`config.mk`:
```
export PLATFORM = asap7
export DESIGN_NAME = pixel_scan_ctrl
export DESIGN_NICKNAME = d
export VERILOG_FILES = /design/src/rtl/pixel_scan_ctrl.sv
export SDC_FILE = /design/constraint.sdc
export NUM_CORES = 1
export LEC_CHECK = 0
export ABC_CLOCK_PERIOD_IN_PS = 438
export BUFFER_PORTS_ARGS = -buffer_cell BUFx2_ASAP7_75t_R
export CAP_MARGIN = 20
export CORE_MARGIN = 1
export CORE_UTILIZATION = 55
export CORNER = TC
export DETAILED_ROUTE_END_ITERATION = 6
export PLACE_DENSITY = 0.79
export SYNTH_ARGS = -nofsm -noshare
export SYNTH_HDL_FRONTEND = slang
export SYNTH_SLANG_ARGS = --single-unit
```
`constraint.sdc`:
```
# times in ps, capacitances in fF
create_clock -name aclk -period 438 [get_ports aclk]
set_input_delay 21.9 -clock aclk [delete_from_list [all_inputs] [get_ports aclk]]
set_output_delay 21.9 -clock aclk [all_outputs]
set_load 5 [all_outputs]
```
`src/rtl/pixel_scan_ctrl.sv`:
```
`default_nettype none
// ============================================================================
// Module      : pixel_scan_ctrl
// Description : Frame scan sequencer. Walks the H_RES x V_RES pixel grid and
//               issues one x/y coordinate per valid/ready transfer, with
//               sof/eol markers and a frame_done pulse.
//               Optional macro SCAN_CONTINUOUS_EN selects free-running scan.
// Revision    : 1.0 - initial release
// ============================================================================
module pixel_scan_ctrl #(
    parameter int H_RES   = 640,
    parameter int V_RES   = 480,
    parameter int COORD_W = 10
) (
    input  logic               aclk,
    input  logic               aresetn,
    input  logic               start,
    input  logic               abort,
    input  logic               stop,
    input  logic               out_ready,
    output logic               out_valid,
    output logic [COORD_W-1:0] x,
    output logic [COORD_W-1:0] y,
    output logic               sof,
    output logic               eol,
    output logic               busy,
    output logic               frame_done
);

    typedef enum logic [0:0] {
        IDLE = 1'b0,
        RUN  = 1'b1
    } state_t;

    localparam logic [COORD_W-1:0] X_LAST = COORD_W'(H_RES - 1);
    localparam logic [COORD_W-1:0] Y_LAST = COORD_W'(V_RES - 1);

    state_t             state_q, state_d;
    logic [COORD_W-1:0] x_q, x_d;
    logic [COORD_W-1:0] y_q, y_d;
    logic               frame_done_q, frame_done_d;
    logic               w_repeat;

`ifdef SCAN_CONTINUOUS_EN
    assign w_repeat = ~stop;
`else
    // Single-shot build: stop has no effect.
    logic w_unused_stop;
    assign w_unused_stop = stop;
    assign w_repeat      = 1'b0;
`endif

    always_comb begin
        state_d      = state_q;
        x_d          = x_q;
        y_d          = y_q;
        frame_done_d = 1'b0;

        if (abort) begin
            state_d = IDLE;
            x_d     = '0;
            y_d     = '0;
        end else begin
            case (state_q)
                IDLE: begin
                    if (start) begin
                        state_d = RUN;
                        x_d     = '0;
                        y_d     = '0;
                    end
                end
                RUN: begin
                    if (out_ready) begin
                        if (x_q != X_LAST) begin
                            x_d = x_q + COORD_W'(1);
                        end else if (y_q != Y_LAST) begin
                            x_d = '0;
                            y_d = y_q + COORD_W'(1);
                        end else begin
                            // Last pixel of the frame accepted.
                            x_d          = '0;
                            y_d          = '0;
                            frame_done_d = 1'b1;
                            state_d      = w_repeat ? RUN : IDLE;
                        end
                    end
                end
                default: begin
                    state_d = IDLE;
                    x_d     = '0;
                    y_d     = '0;
                end
            endcase
        end
    end

    always_ff @(posedge aclk or negedge aresetn) begin
        if (!aresetn) begin
            state_q      <= IDLE;
            x_q          <= '0;
            y_q          <= '0;
            frame_done_q <= 1'b0;
        end else begin
            state_q      <= state_d;
            x_q          <= x_d;
            y_q          <= y_d;
            frame_done_q <= frame_done_d;
        end
    end

    assign out_valid  = (state_q == RUN);
    assign busy       = (state_q == RUN);
    assign x          = x_q;
    assign y          = y_q;
    assign frame_done = frame_done_q;
    assign sof        = out_valid && (x_q == '0) && (y_q == '0);
    assign eol        = out_valid && (x_q == X_LAST);

endmodule
`default_nettype wire

```
`asap7_excerpts/config.mk`:
```
# Excerpt of asap7/config.mk
# A value set with ?= is a default, which the design's own settings replace.
export DONT_USE_CELLS          = *x1p*_ASAP7* *xp*_ASAP7*
export DONT_USE_CELLS          += SDF* ICG*
export MIN_ROUTING_LAYER       ?= M2
export MIN_CLK_ROUTING_LAYER   ?= M4
export MAX_ROUTING_LAYER       ?= M7
```
`asap7_excerpts/tech.lef`:
```
# Excerpt of asap7/lef/asap7_tech_1x_201209.lef
LAYER M2
  TYPE ROUTING ;
  DIRECTION HORIZONTAL ;
  WIDTH 0.018 ;
  PITCH 0.045 0.036 ;
END M2
LAYER M3
  TYPE ROUTING ;
  DIRECTION VERTICAL ;
  PITCH 0.036 ;
  WIDTH 0.018 ;
END M3
LAYER M4
  TYPE ROUTING ;
  DIRECTION HORIZONTAL ;
  PITCH 0.048 ;
  WIDTH 0.024 ;
END M4
LAYER M5
  TYPE ROUTING ;
  DIRECTION VERTICAL ;
  PITCH 0.048 ;
  WIDTH 0.024 ;
END M5
LAYER M6
  TYPE ROUTING ;
  DIRECTION HORIZONTAL ;
  PITCH 0.064 ;
  WIDTH 0.032 ;
END M6
LAYER M7
  TYPE ROUTING ;
  DIRECTION VERTICAL ;
  PITCH 0.064 ;
  WIDTH 0.032 ;
  TYPE ROUTING ;
  DIRECTION VERTICAL ;
END M7
# Excerpt of asap7/lef/asap7sc7p5t_28_R_1x_220121a.lef
SITE asap7sc7p5t
  CLASS CORE ;
  SIZE 0.054 BY 0.270 ;
END asap7sc7p5t
```
`asap7_excerpts/setRC.tcl`:
```
# Excerpt of asap7/setRC.tcl
# Resistance in kohm and capacitance in fF, per um of wire. Final timing uses extracted values instead.
set_layer_rc -layer M2 -resistance 4.62311E-02 -capacitance 1.84542E-01
set_layer_rc -layer M3 -resistance 3.63251E-02 -capacitance 1.53955E-01
set_layer_rc -layer M4 -resistance 2.03083E-02 -capacitance 1.89434E-01
set_layer_rc -layer M5 -resistance 1.93005E-02 -capacitance 1.71593E-01
set_layer_rc -layer M6 -resistance 1.18619E-02 -capacitance 1.76146E-01
set_layer_rc -layer M7 -resistance 1.25311E-02 -capacitance 1.47030E-01
set_wire_rc -signal -resistance 3.23151E-02 -capacitance 1.73323E-01
set_wire_rc -clock -resistance 5.13971E-02 -capacitance 1.44549E-01
```
`asap7_excerpts/cells.lib`:
```
/* Parts of the Liberty data used for synthesis and timing (excerpt, values as in the source).
   Cells: for some kinds of gate, the type with the most total area after synthesis of the first
   run. It also covers part of the worst setup path after layout of the first run. Delay tables are
   given for some arcs of that path, cut to the rows and columns near its slews and loads. Of an
   arc's conditions, only those that set its delay on the path are kept. The other tables are
   samples, cut to their first index points. Units and nominal conditions, the same in each file,
   are given once. Other cells, attributes and tables are omitted. */
/* asap7/lib/NLDM/asap7sc7p5t_AO_RVT_TT_nldm_211120.lib.gz */
library (asap7sc7p5t_AO_RVT_TT_nldm_211120) {
  delay_model : table_lookup;
  capacitive_load_unit (1,ff);
  leakage_power_unit : "1pW";
  time_unit : "1ps";
  voltage_unit : "1V";
  nom_temperature : 25;
  nom_voltage : 0.7;
  operating_conditions (PVT_0P7V_25C) {
    process : 1;
    temperature : 25;
    voltage : 0.7;
  }
  lu_table_template (delay_template_7x7_x1) {
    variable_1 : input_net_transition;
    variable_2 : total_output_net_capacitance;
  }
  power_lut_template (power_template_7x7_x1) {
    variable_1 : input_transition_time;
    variable_2 : total_output_net_capacitance;
  }
  cell (AO21x1_ASAP7_75t_R) {
    area : 0.08748;
    leakage_power () {
      value : 121.333;
    }
    pin (Y) {
      direction : output;
      function : "(A1 * A2) + (B)";
      timing () {
        related_pin : "B";
        timing_sense : positive_unate;
        timing_type : combinational;
        when : "(!A1 * A2)";
        cell_rise (delay_template_7x7_x1) {
          index_1 ("10, 20");
          index_2 ("0.72, 1.44, 2.88");
          values ( \
            "15.5146, 18.6053, 24.4576", \
            "18.483, 21.5831, 27.4473" \
          );
        }
      }
      internal_power () {
        related_pin : "B";
        when : "(!A1 * !A2)";
        rise_power (power_template_7x7_x1) {
          index_1 ("5, 10");
          index_2 ("0.72, 1.44");
          values ( \
            "0.101072, 0.105126", \
            "0.096912, 0.100737" \
          );
        }
      }
    }
    pin (A1) {
      direction : input;
      capacitance : 0.556025;
    }
    pin (A2) {
      direction : input;
      capacitance : 0.57002;
    }
    pin (B) {
      direction : input;
      capacitance : 0.570737;
    }
  }
}
/* asap7/lib/NLDM/asap7sc7p5t_INVBUF_RVT_TT_nldm_220122.lib.gz */
library (asap7sc7p5t_INVBUF_RVT_TT_nldm_211120) {
  cell (INVx1_ASAP7_75t_R) {
    area : 0.04374;
    leakage_power () {
      value : 51.1588;
    }
    pin (Y) {
      direction : output;
      function : "!A";
    }
    pin (A) {
      direction : input;
      capacitance : 0.619928;
    }
  }
}
/* asap7/lib/NLDM/asap7sc7p5t_SEQ_RVT_TT_nldm_220123.lib */
library (asap7sc7p5t_SEQ_RVT_TT_nldm_220123) {
  lu_table_template (delay_template_7x7) {
    variable_1 : input_net_transition;
    variable_2 : total_output_net_capacitance;
  }
  power_lut_template (passive_power_template_7x1) {
    variable_1 : input_transition_time;
  }
  cell (DFFASRHQNx1_ASAP7_75t_R) {
    area : 0.37908;
    leakage_power () {
      value : 288.555;
    }
    pin (QN) {
      direction : output;
      function : "IQN";
      timing () {
        related_pin : "CLK";
        timing_sense : non_unate;
        timing_type : rising_edge;
        cell_fall (delay_template_7x7) {
          index_1 ("10, 20, 40, 80");
          index_2 ("2.88, 5.76");
          values ( \
            "68.9454, 82.3745", \
            "72.3062, 85.7377", \
            "77.9739, 91.4094", \
            "86.1947, 99.6339" \
          );
        }
      }
    }
    pin (CLK) {
      direction : input;
      capacitance : 0.462899;
      internal_power () {
        when : "(!D * !RESETN * !SETN * !QN)";
        rise_power (passive_power_template_7x1) {
          index_1 ("5, 10, 20");
          values ( \
            "0.267014, 0.264108, 0.259228" \
          );
        }
      }
    }
    pin (D) {
      direction : input;
      capacitance : 0.561679;
    }
    pin (RESETN) {
      direction : input;
      capacitance : 0.73979;
    }
    pin (SETN) {
      direction : input;
      capacitance : 1.07945;
    }
    ff (IQN,IQNN) {
      clear : "!SETN";
      clocked_on : "CLK";
      next_state : "!D";
      preset : "!RESETN";
    }
  }
}
/* asap7/lib/NLDM/asap7sc7p5t_SIMPLE_RVT_TT_nldm_211120.lib.gz */
library (asap7sc7p5t_SIMPLE_RVT_TT_nldm_211120) {
  lu_table_template (delay_template_7x7_x1) {
    variable_1 : input_net_transition;
    variable_2 : total_output_net_capacitance;
  }
  cell (AND3x1_ASAP7_75t_R) {
    area : 0.08748;
    leakage_power () {
      value : 100.76;
    }
    pin (Y) {
      direction : output;
      function : "(A * B * C)";
    }
    pin (A) {
      direction : input;
      capacitance : 0.589755;
    }
    pin (B) {
      direction : input;
      capacitance : 0.553015;
    }
    pin (C) {
      direction : input;
      capacitance : 0.55229;
    }
  }
  cell (AND5x1_ASAP7_75t_R) {
    area : 0.11664;
    pin (Y) {
      direction : output;
      function : "(A * B * C * D * E)";
      timing () {
        related_pin : "D";
        timing_sense : positive_unate;
        timing_type : combinational;
        cell_rise (delay_template_7x7_x1) {
          index_1 ("80, 160");
          index_2 ("5.76, 11.52");
          values ( \
            "71.088, 94.7693", \
            "78.4799, 102.29" \
          );
        }
      }
    }
    pin (A) {
      direction : input;
      capacitance : 0.515454;
    }
    pin (B) {
      direction : input;
      capacitance : 0.467662;
    }
    pin (C) {
      direction : input;
      capacitance : 0.466734;
    }
    pin (D) {
      direction : input;
      capacitance : 0.468173;
    }
    pin (E) {
      direction : input;
      capacitance : 0.505024;
    }
  }
  cell (NOR3x1_ASAP7_75t_R) {
    area : 0.16038;
    pin (Y) {
      direction : output;
      function : "(!A * !B * !C)";
      timing () {
        related_pin : "A";
        timing_sense : negative_unate;
        timing_type : combinational;
        cell_rise (delay_template_7x7_x1) {
          index_1 ("20, 40, 80");
          index_2 ("2.88, 5.76, 11.52");
          values ( \
            "22.2232, 33.7218, 56.4033", \
            "27.8923, 39.7806, 62.6115", \
            "35.5228, 50.9771, 74.9827" \
          );
        }
      }
    }
    pin (A) {
      direction : input;
      capacitance : 1.31584;
    }
    pin (B) {
      direction : input;
      capacitance : 1.27821;
    }
    pin (C) {
      direction : input;
      capacitance : 1.2352;
    }
  }
  cell (OR5x1_ASAP7_75t_R) {
    area : 0.11664;
    pin (Y) {
      direction : output;
      function : "(A) + (B) + (C) + (D) + (E)";
      timing () {
        related_pin : "D";
        timing_sense : positive_unate;
        timing_type : combinational;
        cell_fall (delay_template_7x7_x1) {
          index_1 ("40, 80");
          index_2 ("2.88, 5.76");
          values ( \
            "63.1926, 75.0521", \
            "68.937, 80.9289" \
          );
        }
      }
    }
    pin (A) {
      direction : input;
      capacitance : 0.516661;
    }
    pin (B) {
      direction : input;
      capacitance : 0.469667;
    }
    pin (C) {
      direction : input;
      capacitance : 0.468006;
    }
    pin (D) {
      direction : input;
      capacitance : 0.468636;
    }
    pin (E) {
      direction : input;
      capacitance : 0.505944;
    }
  }
}
```
# Use of the excerpt's cells after synthesis of the first run
# synth_cells_by_type
cell_type	count	total_area_um2
DFFASRHQNx1	22	8.340
AO21x1	19	1.662
INVx1	27	1.181
AND3x1	12	1.050
OR5x1	7	0.816
AND5x1	3	0.350
NOR3x1	2	0.321
types not in the excerpt (16)	56	5.365
all cells	148	19.085

# Cell delays on the worst setup path of the routed design of the first run
# Loads are pin plus wire capacitance. Wire resistance can move a delay away from a plain table lookup.
# layout_launch
kind	flip-flop to flip-flop
launch_clock_arrival_ps	47.5
# layout_path_arcs
cell_type	arc	edges	input_wire_delay_ps	in_slew_ps	fanout	load_fF	cell_delay_ps	out_arrival_ps
DFFASRHQNx1	CLK->QN	rise->fall	0.0	37.5	8	5.73	90.3	137.8
OR5x1	A->Y	fall->fall	0.5	57.7	6	4.36	66.6	204.9
OR5x1	D->Y	fall->fall	0.7	44.4	5	5.13	72.5	278.1
NOR3x1	A->Y	fall->rise	1.0	49.6	13	8.80	53.5	332.6
AND5x1	D->Y	rise->rise	2.8	91.4	1	0.70	51.3	386.7
AO21x1	B->Y	rise->rise	0.1	17.5	1	0.67	17.5	404.2
# layout_path_end
t_arrival_ps	404.3
required_ps	471.9
setup_slack_ps	67.6

==> results of run 1 <==
## cell families after synthesis
logic type,Yosys count
compound gates,28
buf+inv,36
simple gates,60
xor+xnor,1
flops,22
other cells,1
## timing repair
action                                  in CTS  in global routing
endpoints found under the setup margin       0                  0
resized for setup                            0                  0
hold buffers                                 6                  0
hold endpoints to repair                    24                  0
## area by class of cell
type / instances / share of cell area [%]
Clock buffer: 4 / 1.679
Inverter: 27 / 5.037
Multi-Input combinational cell: 89 / 37.13
Sequential cell: 22 / 35.57
Tap cell: 42 / 5.224
Tie cell: 22 / 4.104
Timing Repair Buffer: 36 / 11.26
## synth_stat cells (all sizes together)
cell type	count	area [sq um]
INV	27	1.181
DFFASRHQN	22	8.340
AO21	19	1.662
AND3	12	1.050
BUF	9	0.8165
NAND2	9	0.7873
OR3	7	0.6124
OR5	7	0.8165
AND4	6	0.6124
NOR2	5	0.4374
OAI21	4	0.4666
AND2	3	0.2624
AND5	3	0.3499
OR2	3	0.2624
OR4	3	0.3062
AOI21	2	0.2333
NOR3	2	0.3208
OA211	2	0.2333
AO22	1	0.1312
TIEHI	1	0.04374
XNOR2	1	0.1604
## worst max-delay path, stage by stage (launching register included)
cell and delay (ps):
DFFASRHQNx1 90, OR5x1 67, OR5x1 73, NOR3x1 53, AND5x1 51, AO21x1 17
## sequential cells by signal (all words and copies together) (netlist names)
register and count:
x 10, y 10, frame_done 1, busy 1
## per-stage QoR
stage	setup WS, ps	util [%]	total power [mW]
after floorplan	89.46	-	0.04800
after global placement	80.81	68.39	0.05028
after detailed placement	78.68	68.39	0.05047
after CTS	70.07	70.90	0.08359
after global routing	58.66	70.90	0.08557
final	67.60	70.90	0.08311
## power groups by stage
stage	sequential (mW)	clock (mW)	combinational, mW
2_1_floorplan	0.0345	0	0.0135
3_3_place_gp	0.0352	0	0.0150
5_1_grt	0.0340	0.0344	0.0171
3_5_place_dp	0.0353	0	0.0152
4_1_cts	0.0340	0.0334	0.0162
6_report	0.0340	0.0330	0.0162
## layer usage
metal / part of all wire [%] / vias to the layer above / routed length, microns
M5: 3.7 / 0 / 13
M3: 47 / 113 / 167
M4: 12 / 15 / 42
M7: 0 / - / 0
M1: - / 588 / -
M2: 37 / 797 / 132
M6: 0 / 0 / 0
## worst max-delay path by stage
stage | from | end | cells past startpoint
2_1_floorplan | x[1] | y[3] | 7
4_1_cts | x[0] | y[6] | 5
3_3_place_gp | x[0] | y[6] | 5
5_1_grt | x[1] | y[6] | 5
6_report | x[0] | y[6] | 5
3_5_place_dp | x[0] | y[6] | 5
==> metrics.md, run 1 <==
| Metric | Value |
|---|---|
| Sum Neg Setup Slack | 0 ps |
| Seq pwr share | 40.9% |
| Die area | slightly above 60 sq um |
| Multi-input gate area | about 8.7 sq um |
| Worst Setup Start Kind | flop |
| Core box area | 33.07 sq um |
| Largest family of logic cells by synthesized area | simple AND/OR/NAND/NOR gates |
| Slew HR | a little over two thirds |
| Worst-case reg-to-reg path depth | 5 |
| Critical Path RT | 472 ps |
| GR Layer Usage M3 | 14.79% |
| Final hold violation count | 0 |
| Compound-Gate Fraction of Synth Area | between 10% and 20% |
| Tot GR Track Use | 7.495% |
| Busiest grt layer | M2 |
| Area growth syn-to-layout | 22.84% |
| Gate power share | 19.4% |
| Nets | 207 |
| I/O Pins | 31 |
| Wirelength, routed | 356 microns |
| M2 Usage GRT | 17.85% |
| Filler cells | 204 |
| Simple-Gate Fraction of Synth Area | 30.48% |
| GRT M4 Usage | 2.222% |
| Max-cap viol count | 0 |
| Hold Path Class | primary input to flop |
| Final hold slack | 5.542 ps |
| Drt pass-1 iters | 2 |
| Seq. cell area | 8.340 sq um |
| Placed Cells | 232 |
| Peak fanout along the critical path | 13 |
| Final ANT Viol Nets | 0 |
| Most common cell after layout, fill and taps aside | BUFx2 |
| Site Rows | 21 |
| CTS max path bufs | 2 |
| IO buf count | 29 |
| Fmax | 2700 MHz |
| Final worst path period share | 84.57% |
| CP Class | flop to flop |
| Die Height | 7.890 microns |
| WHS Endpoint | frame_done |
| Adder-Cell Fraction of Synth Area | 0% |
| Sw Share | 35.38% |
| Vias per cell | 6.252 |
| Vias in the first global route | approximately 1400 |
| Xor-xnor portion of the synthesized cell area | 0.8403% |
| Startpoint of the worst register-to-register path | x[0] |
| Cells after synthesis | 148 |
| Num CTS Buffers | 3 |
| Reg-to-reg endpoint | y[6] |
| Largest net degree at the start of global routing | 23 |
| Ant. Diodes | 0 |
| Final Non-Filler Cells | 242 |
| Avg Cell Area, Syn | 0.1290 sq um |
| Setup bufs post-CTS | 0 |
| Width of the die | between 7 and 8 microns |
| Vias | 1513 |
| Wire per inst | 1.471 microns |
| Initial Util | ~58% |
| Period minus WS final | around 370 ps |
| Outcome | finished, final reports clean |
| Register area share after synthesis | between 40% and 50% |
| Post-synthesis register bit count | 22 |
| Pwr Density | 3545 nW/um^2 |
| DR DRC count | 0 |
| DP Area | 22.61 sq um |
| Global-route wire length before repair | 598 microns |
| Share of layout cells above drive strength 1 | 24.50% |
| Most frequent cells in the layout | BUFx2 (38), INVx1 (27), DFFASRHQNx1 (22), TIEHIx1 (22), AO21x1 (19) |
| Count of cell types in the netlist | 23 |
| Clock Sinks | 22 |
| Setup violators final | 0 |
| CTS tree | done |
| Total gr overflow | 0 |
| Gpl congestion | around 0.48 |
| Peak VDD IR | 2.633 mV |
| Yosys warning count | 1 |
| Worst Max-Slew Pin Slew | 97.79 ps |
| Post-route cell area | approximately 23 sq um |
| Net Sw Power | 0.02940 mW |
| RSZ-0062 raised after global routing | false |
| Clock Power Share | 39.7% |
| Final count of pins violating max slew | 0 |
| Hpwl dp | 266.3 microns |
| CTS root buffer | BUFx2 |
| R2r setup slk | roughly 68 ps |
| Skew-Pair Late Insertion Delay | 48 ps |
| H-tree level count | 1 |
| Synthesized cell area | around 19 sq um |
| Int Pwr | 0.05369 mW |
| Worst Hold Depth | 3 |
| Initial DRC count | 27 |
| Clock transition at path regs | 39 ps |
| Critical path arrival | 404 ps |
| Skew final | 4.008 ps |
| Min-delay src | out_ready |
| Crit end category | flop |
| Leak | 17.31 nW |
No activity file was read; power rests on OpenSTA's default activity.
==> inputs of run 2 (changes only) <==
ABC_CLOCK_PERIOD_IN_PS = 370   (was 438)
clock period = 370 ps   (was 438 ps; I/O delays follow)
==> metrics.md, run 2 (synthesis gave the netlist of run 1 again) <==
| Metric | Value |
|---|---|
| Seq. cell area | 8.340 sq um (unchanged) |
| Gate power share | 20.0% (+0.6 points) |
| Fmax | 2831 MHz (+4.9%) |
| Die area | 62.25 sq um (unchanged) |
| Filler cells | 204 (unchanged) |
| Max-cap viol count | 0 (unchanged) |
| Largest net degree at the start of global routing | 23 (unchanged) |
| Skew-Pair Late Insertion Delay | 48 ps (about the same) |
| Worst Max-Slew Pin Slew | 100.8 ps (+3.027 ps) |
| CTS root buffer | BUFx2 |
| Die Height | 7.890 microns (unchanged) |
| Clock transition at path regs | 39 ps (about the same) |
| Min-delay src | out_ready |
| CTS max path bufs | 2 (unchanged) |
| Startpoint of the worst register-to-register path | x[1] |
| Period minus WS final | 353.2 ps (-17.20 ps) |
| Initial Util | 57.72% (unchanged) |
| CP Class | flop to flop |
| Final count of pins violating max slew | 0 (unchanged) |
| Hpwl dp | 287.4 microns (+7.9%) |
| RSZ-0062 raised after global routing | false |
| Setup violators final | 0 (unchanged) |
| Wirelength, routed | 376 microns (+5.6%) |
| Reg-to-reg endpoint | y[6] |
| Sw Share | 35.38% (about the same) |
| CTS tree | done |
| Ant. Diodes | 0 (unchanged) |
| Vias | 1556 (+2.8%) |
| Core box area | 33.07 sq um (unchanged) |
| Skew final | 4.689 ps (+0.6812 ps) |
| Most common cell after layout, fill and taps aside | BUFx2 |
| Seq pwr share | 40.5% (-0.4 points) |
| Final worst path period share | 95.46% (+11 points) |
| Hold buffer count at cts | 6 (unchanged) |
| Leak | 17.91 nW (+3.4%) |
| Crit end category | flop |
| Outcome | finished, final reports clean |
| Slew HR | 68.49% (-0.95 points) |
| Width of the die | 7.890 microns (unchanged) |
| DR DRC count | 0 (unchanged) |
| Peak fanout along the critical path | 13 (unchanged) |
| Critical Path RT | 403 ps (-69 ps) |
| Gpl congestion | 0.4772 (+0.17%) |
| Final ANT Viol Nets | 0 (unchanged) |
| Worst Setup Start Kind | flop |
| Critical path arrival | 386 ps (-18 ps) |
| Area growth syn-to-layout | 24.22% |
| Final hold slack | 3.597 ps (-1.945 ps) |
| Num CTS Buffers | 3 (unchanged) |
| Sum Neg Setup Slack | 0 ps (unchanged) |
| Final hold violation count | 0 (unchanged) |
| Clock Power Share | 39.5% (-0.2 points) |
| Vias in the first global route | 1418 (+3.7%) |
| Vias per cell | 6.351 (+1.6%) |
| Total gr overflow | 0 (unchanged) |
| Global-route wire length before repair | 620 microns (+3.7%) |
| Multi-input gate area | 8.704 sq um (unchanged) |
| Most frequent cells in the layout | BUFx2 (38), INVx1 (27), DFFASRHQNx1 (22), TIEHIx1 (22), AO21x1 (19) |
| Share of layout cells above drive strength 1 | 25.62% (+1.1 points) |
| Tot GR Track Use | 7.826% (+0.33 points) |
| Worst-case reg-to-reg path depth | 5 (unchanged) |
| I/O Pins | 31 (unchanged) |
| Wire per inst | 1.535 microns (+4.3%) |
| Pwr Density | 4165 nW/um^2 (+17%) |
| Site Rows | 21 (unchanged) |
| Worst Hold Depth | 3 (unchanged) |
| H-tree level count | 1 (unchanged) |
| Peak VDD IR | 4.028 mV (+53%) |
| Hold Path Class | primary input to flop |
| Int Pwr | 0.06378 mW (+19%) |
| Nets | 210 (+1.4%) |
| IO buf count | 29 (unchanged) |
| Initial DRC count | 43 (+59%) |
| WHS Endpoint | frame_done |
| Net Sw Power | 0.03494 mW (+19%) |
| Post-layout util | 71.69% (+0.79 points) |
| R2r setup slk | 17 ps (-51 ps) |
| Clock Sinks | 22 (unchanged) |
| Tot Pwr | 0.09873 mW (+19%) |
| Setup bufs post-CTS | 0 (unchanged) |
| CTS resizes | 0 (unchanged) |
| Drt pass-1 iters | 2 (unchanged) |
-- run 2: changes by cell type in the layout (fill, tap and decap cells not counted), sizes merged --
cell,delta
BUF,+3
-- run 2: worst max-delay path by stage --
stage / start / endpoint / depth (start not counted)
5_1_grt: x[1] / y[6] / 5
4_1_cts: x[1] / y[6] / 5
2_1_floorplan: x[1] / y[3] / 7
6_report: x[1] / y[6] / 5
3_3_place_gp: x[1] / y[6] / 5
3_5_place_dp: x[1] / y[6] / 5
-- run 2: per-stage QoR --
| step | instances | cell area [sq um] | setup slack [ps] |
|---|---|---|---|
| finish | 245 | 23.71 | 16.80 |
| global route | 245 | 23.71 | 6.439 |
| CTS | 245 | 23.71 | 21.16 |
| detailed placement | 235 | 22.88 | 31.39 |
| global placement | 235 | 22.88 | 33.54 |
| floorplan | 169 | 20.00 | 21.46 |
-- run 2: cell type report --
cell class	instances	share of cell area (%)
Clock buffer	4	1.661
Inverter	27	4.982
Multi-Input combinational cell	89	36.72
Sequential cell	22	35.18
Tap cell	42	5.166
Tie cell	22	4.059
Timing Repair Buffer	39	12.24
-- run 2: power by group through the flow --
stage	Sequential (mW)	Clock, mW	Combinational [mW]
5_1_grt	0.0400	0.0407	0.0208
3_5_place_dp	0.0415	0	0.0185
4_1_cts	0.0400	0.0392	0.0197
3_3_place_gp	0.0414	0	0.0184
2_1_floorplan	0.0408	0	0.0160
6_report	0.0399	0.0390	0.0198
-- run 2: per-layer routing --
metal,GRT usage (%),share of wire [%],vias up,wire length [microns]
M5,1.945,2.9,0,11
M2,17.44,37,841,139
M3,16.38,49,106,183
M6,0,0,0,0
M4,2.431,11,15,41
M7,0,0,-,0
M1,-,-,594,-
-- run 2: worst max-delay path, stage by stage, from the launching register on --
cell         delay, ps
DFFASRHQNx1         87
OR5x1               55
OR5x1               69
NOR3x1              53
AND5x1              51
AO21x1              17
==> inputs of run 3 (changes only) <==
PLACE_DENSITY = unset   (was 0.79)
PLACE_DENSITY_LB_ADDON = 0.1   (was unset)
==> metrics.md, run 3 (synthesis gave the netlist of run 1 again) <==
| Metric | Value |
|---|---|
| WP buf/inv | 1 (+1) |
| Slowest-stage cell, CP | OR5x1 |
| Final count of pins violating max slew | 0 (unchanged) |
| Crit-path leading delay family | simple AND/OR/NAND/NOR gates |
| Critical Path RT | 402 ps (about the same) |
| Most frequent cells in the layout | BUFx2 (38), INVx1 (27), DFFASRHQNx1 (22), TIEHIx1 (22), AO21x1 (19) |
| M2 Usage GRT | 16.32% (-1.1 points) |
| Final ANT Viol Nets | 0 (unchanged) |
| Critical path arrival | 360 ps (-26 ps) |
| CTS resizes | 0 (unchanged) |
| IO buf count | 29 (unchanged) |
| CTS root buffer | BUFx2 |
| Wire per inst | 1.508 microns (-1.7%) |
| Tot Pwr | 0.08890 mW (-10%) |
| Peak VDD IR | 3.369 mV (-16%) |
| Critical Path, Cell by Cell | OR5x1 > OR5x1 > NOR3x1 > BUFx3 > AND4x1 > AO21x1 |
| Period minus WS final | 327.9 ps (-25.34 ps) |
| Tot GR Track Use | 7.804% (-0.022 points) |
| Max-cap viol count | 0 (unchanged) |
| GRT M4 Usage | 2.639% (+0.21 points) |
| Final worst path period share | 88.61% (-6.8 points) |
| Skew final | 4.032 ps (-0.6576 ps) |
| Fmax | 3050 MHz (+7.7%) |
| Total gr overflow | 0 (unchanged) |
| Vias per cell | 6.218 (-2.1%) |
| Clock transition at path regs | 36 ps (-3 ps) |
| Busiest grt layer | M3 |
| Skew-Pair Late Insertion Delay | 48 ps (about the same) |
| Ant. Diodes | 0 (unchanged) |
| CTS max path bufs | 2 (unchanged) |
| Setup bufs post-CTS | 0 (unchanged) |
| Outcome | finished, final reports clean |
| Vias | 1542 (-0.90%) |
| Largest net degree at the start of global routing | 23 (unchanged) |
| Most common cell after layout, fill and taps aside | BUFx2 |
| Slew HR | 71.14% (+2.6 points) |
| Final Non-Filler Cells | 248 (+1.2%) |
| Site Rows | 21 (unchanged) |
| RSZ-0062 raised after global routing | false |
| Drt pass-1 iters | 2 (unchanged) |
| Final hold violation count | 0 (unchanged) |
| Min-delay src | out_ready |
| H-tree level count | 1 (unchanged) |
| Pwr Density | 3722 nW/um^2 (-11%) |
| Hold Path Class | primary input to flop |
| Core box area | 33.07 sq um (unchanged) |
| Width of the die | 7.890 microns (unchanged) |
| Worst Max-Slew Pin Slew | 92.36 ps (-8.456 ps) |
| Setup violators final | 0 (unchanged) |
| Hpwl dp | 291.3 microns (+1.4%) |
| GR Layer Usage M3 | 16.54% (+0.16 points) |
| Setup WS pre-CTS | 52.35 ps (+20.96 ps) |
| Num CTS Buffers | 3 (unchanged) |
| DR DRC count | 0 (unchanged) |
| Crit end category | flop |
| Clock Sinks | 22 (unchanged) |
| Share of layout cells above drive strength 1 | 26.70% (+1.1 points) |
| Initial Util | 57.72% (unchanged) |
| Final Worst Setup Slack | 42.14 ps (+25.34 ps) |
| Die area | 62.25 sq um (unchanged) |
| I/O Pins | 31 (unchanged) |
| Area growth syn-to-layout | 25.13% |
| Peak fanout along the critical path | 7 (-6) |
| Leak | 18.48 nW (+3.2%) |
| Nets | 214 (+1.9%) |
| Startpoint of the worst register-to-register path | x[4] |
| CP Class | flop to flop |
| Wirelength, routed | 374 microns (-0.53%) |
| Worst Setup Start Kind | flop |
| Crit path largest cell delay | 69 ps (-19 ps) |
| Vias in the first global route | 1425 (+0.49%) |
| Die Height | 7.890 microns (unchanged) |
| Global-route wire length before repair | 612 microns (-1.3%) |
| Gpl congestion | 0.4843 (+1.5%) |
| Placed Cells | 239 (+1.7%) |
| Most used cell, CP | OR5x1 |
| Initial DRC count | 5 (-88%) |
| Sum Neg Setup Slack | 0 ps (unchanged) |
| CTS tree | done |
| Worst Setup SP | x[4] |
-- run 3: cell count changes in the layout (fill, tap and decap cells not counted) --
cell | before | now
BUFx8 | 1 | 0
BUFx3 | 4 | 8
-- run 3: path summary, 6_finish.rpt --
path                               to  slack (ps)  depth (start not counted)
setup reg to reg                 y[2]          42                          6
min in group asynchronous        x[3]           7                          3
setup / recovery                 y[2]          42                          6
max in group asynchronous        y[4]         337                          3
hold / removal             frame_done           4                          3
hold reg to reg                  y[3]          64                          1
-- run 3: cell type report --
| cell class | instances | area (sq um) |
|---|---|---|
| clock buffer | 3 | 0.2187 |
| fill | 201 | 9.185 |
| inverter | 27 | 1.181 |
| multi-input combinational | 89 | 8.704 |
| sequential | 22 | 8.340 |
| tap | 42 | 1.225 |
| tie | 22 | 0.9623 |
| timing repair buffer | 43 | 3.251 |
-- run 3: layer usage --
metal  up-vias  wire, microns  share of wire (%)
M7           -              0                  0
M6           0              0                  0
M5           0             13                3.5
M4          18             36                9.6
M3          86            189                 51
M2         837            134                 36
M1         601              -                  -
-- run 3: what timing repair did --
item                                    in CTS  in global routing
hold endpoints to repair                    25                  0
hold buffers                                 6                  0
endpoints found under the setup margin       0                  0
-- run 3: per-stage QoR --
step	utilization [%]	instance area, sq um	hold slack, ps
after floorplan	-	20.00	-2.663
after global placement	70.24	23.23	35.91
after detailed placement	70.24	23.23	36.48
after CTS	72.22	23.88	5.127
after global routing	72.22	23.88	3.773
final	72.22	23.88	4.173
-- run 3: where the power goes --
part	leakage, nW	switching (mW)	internal [mW]
Sequential	3.11	0.000860	0.0389
Clock	0.205	0.0205	0.00851
Combinational	15.2	0.0125	0.00758
-- run 3: tightest hold or removal path, stage by stage --
cell    delay [ps]
BUFx2           15
BUFx2           22
AND3x1          17
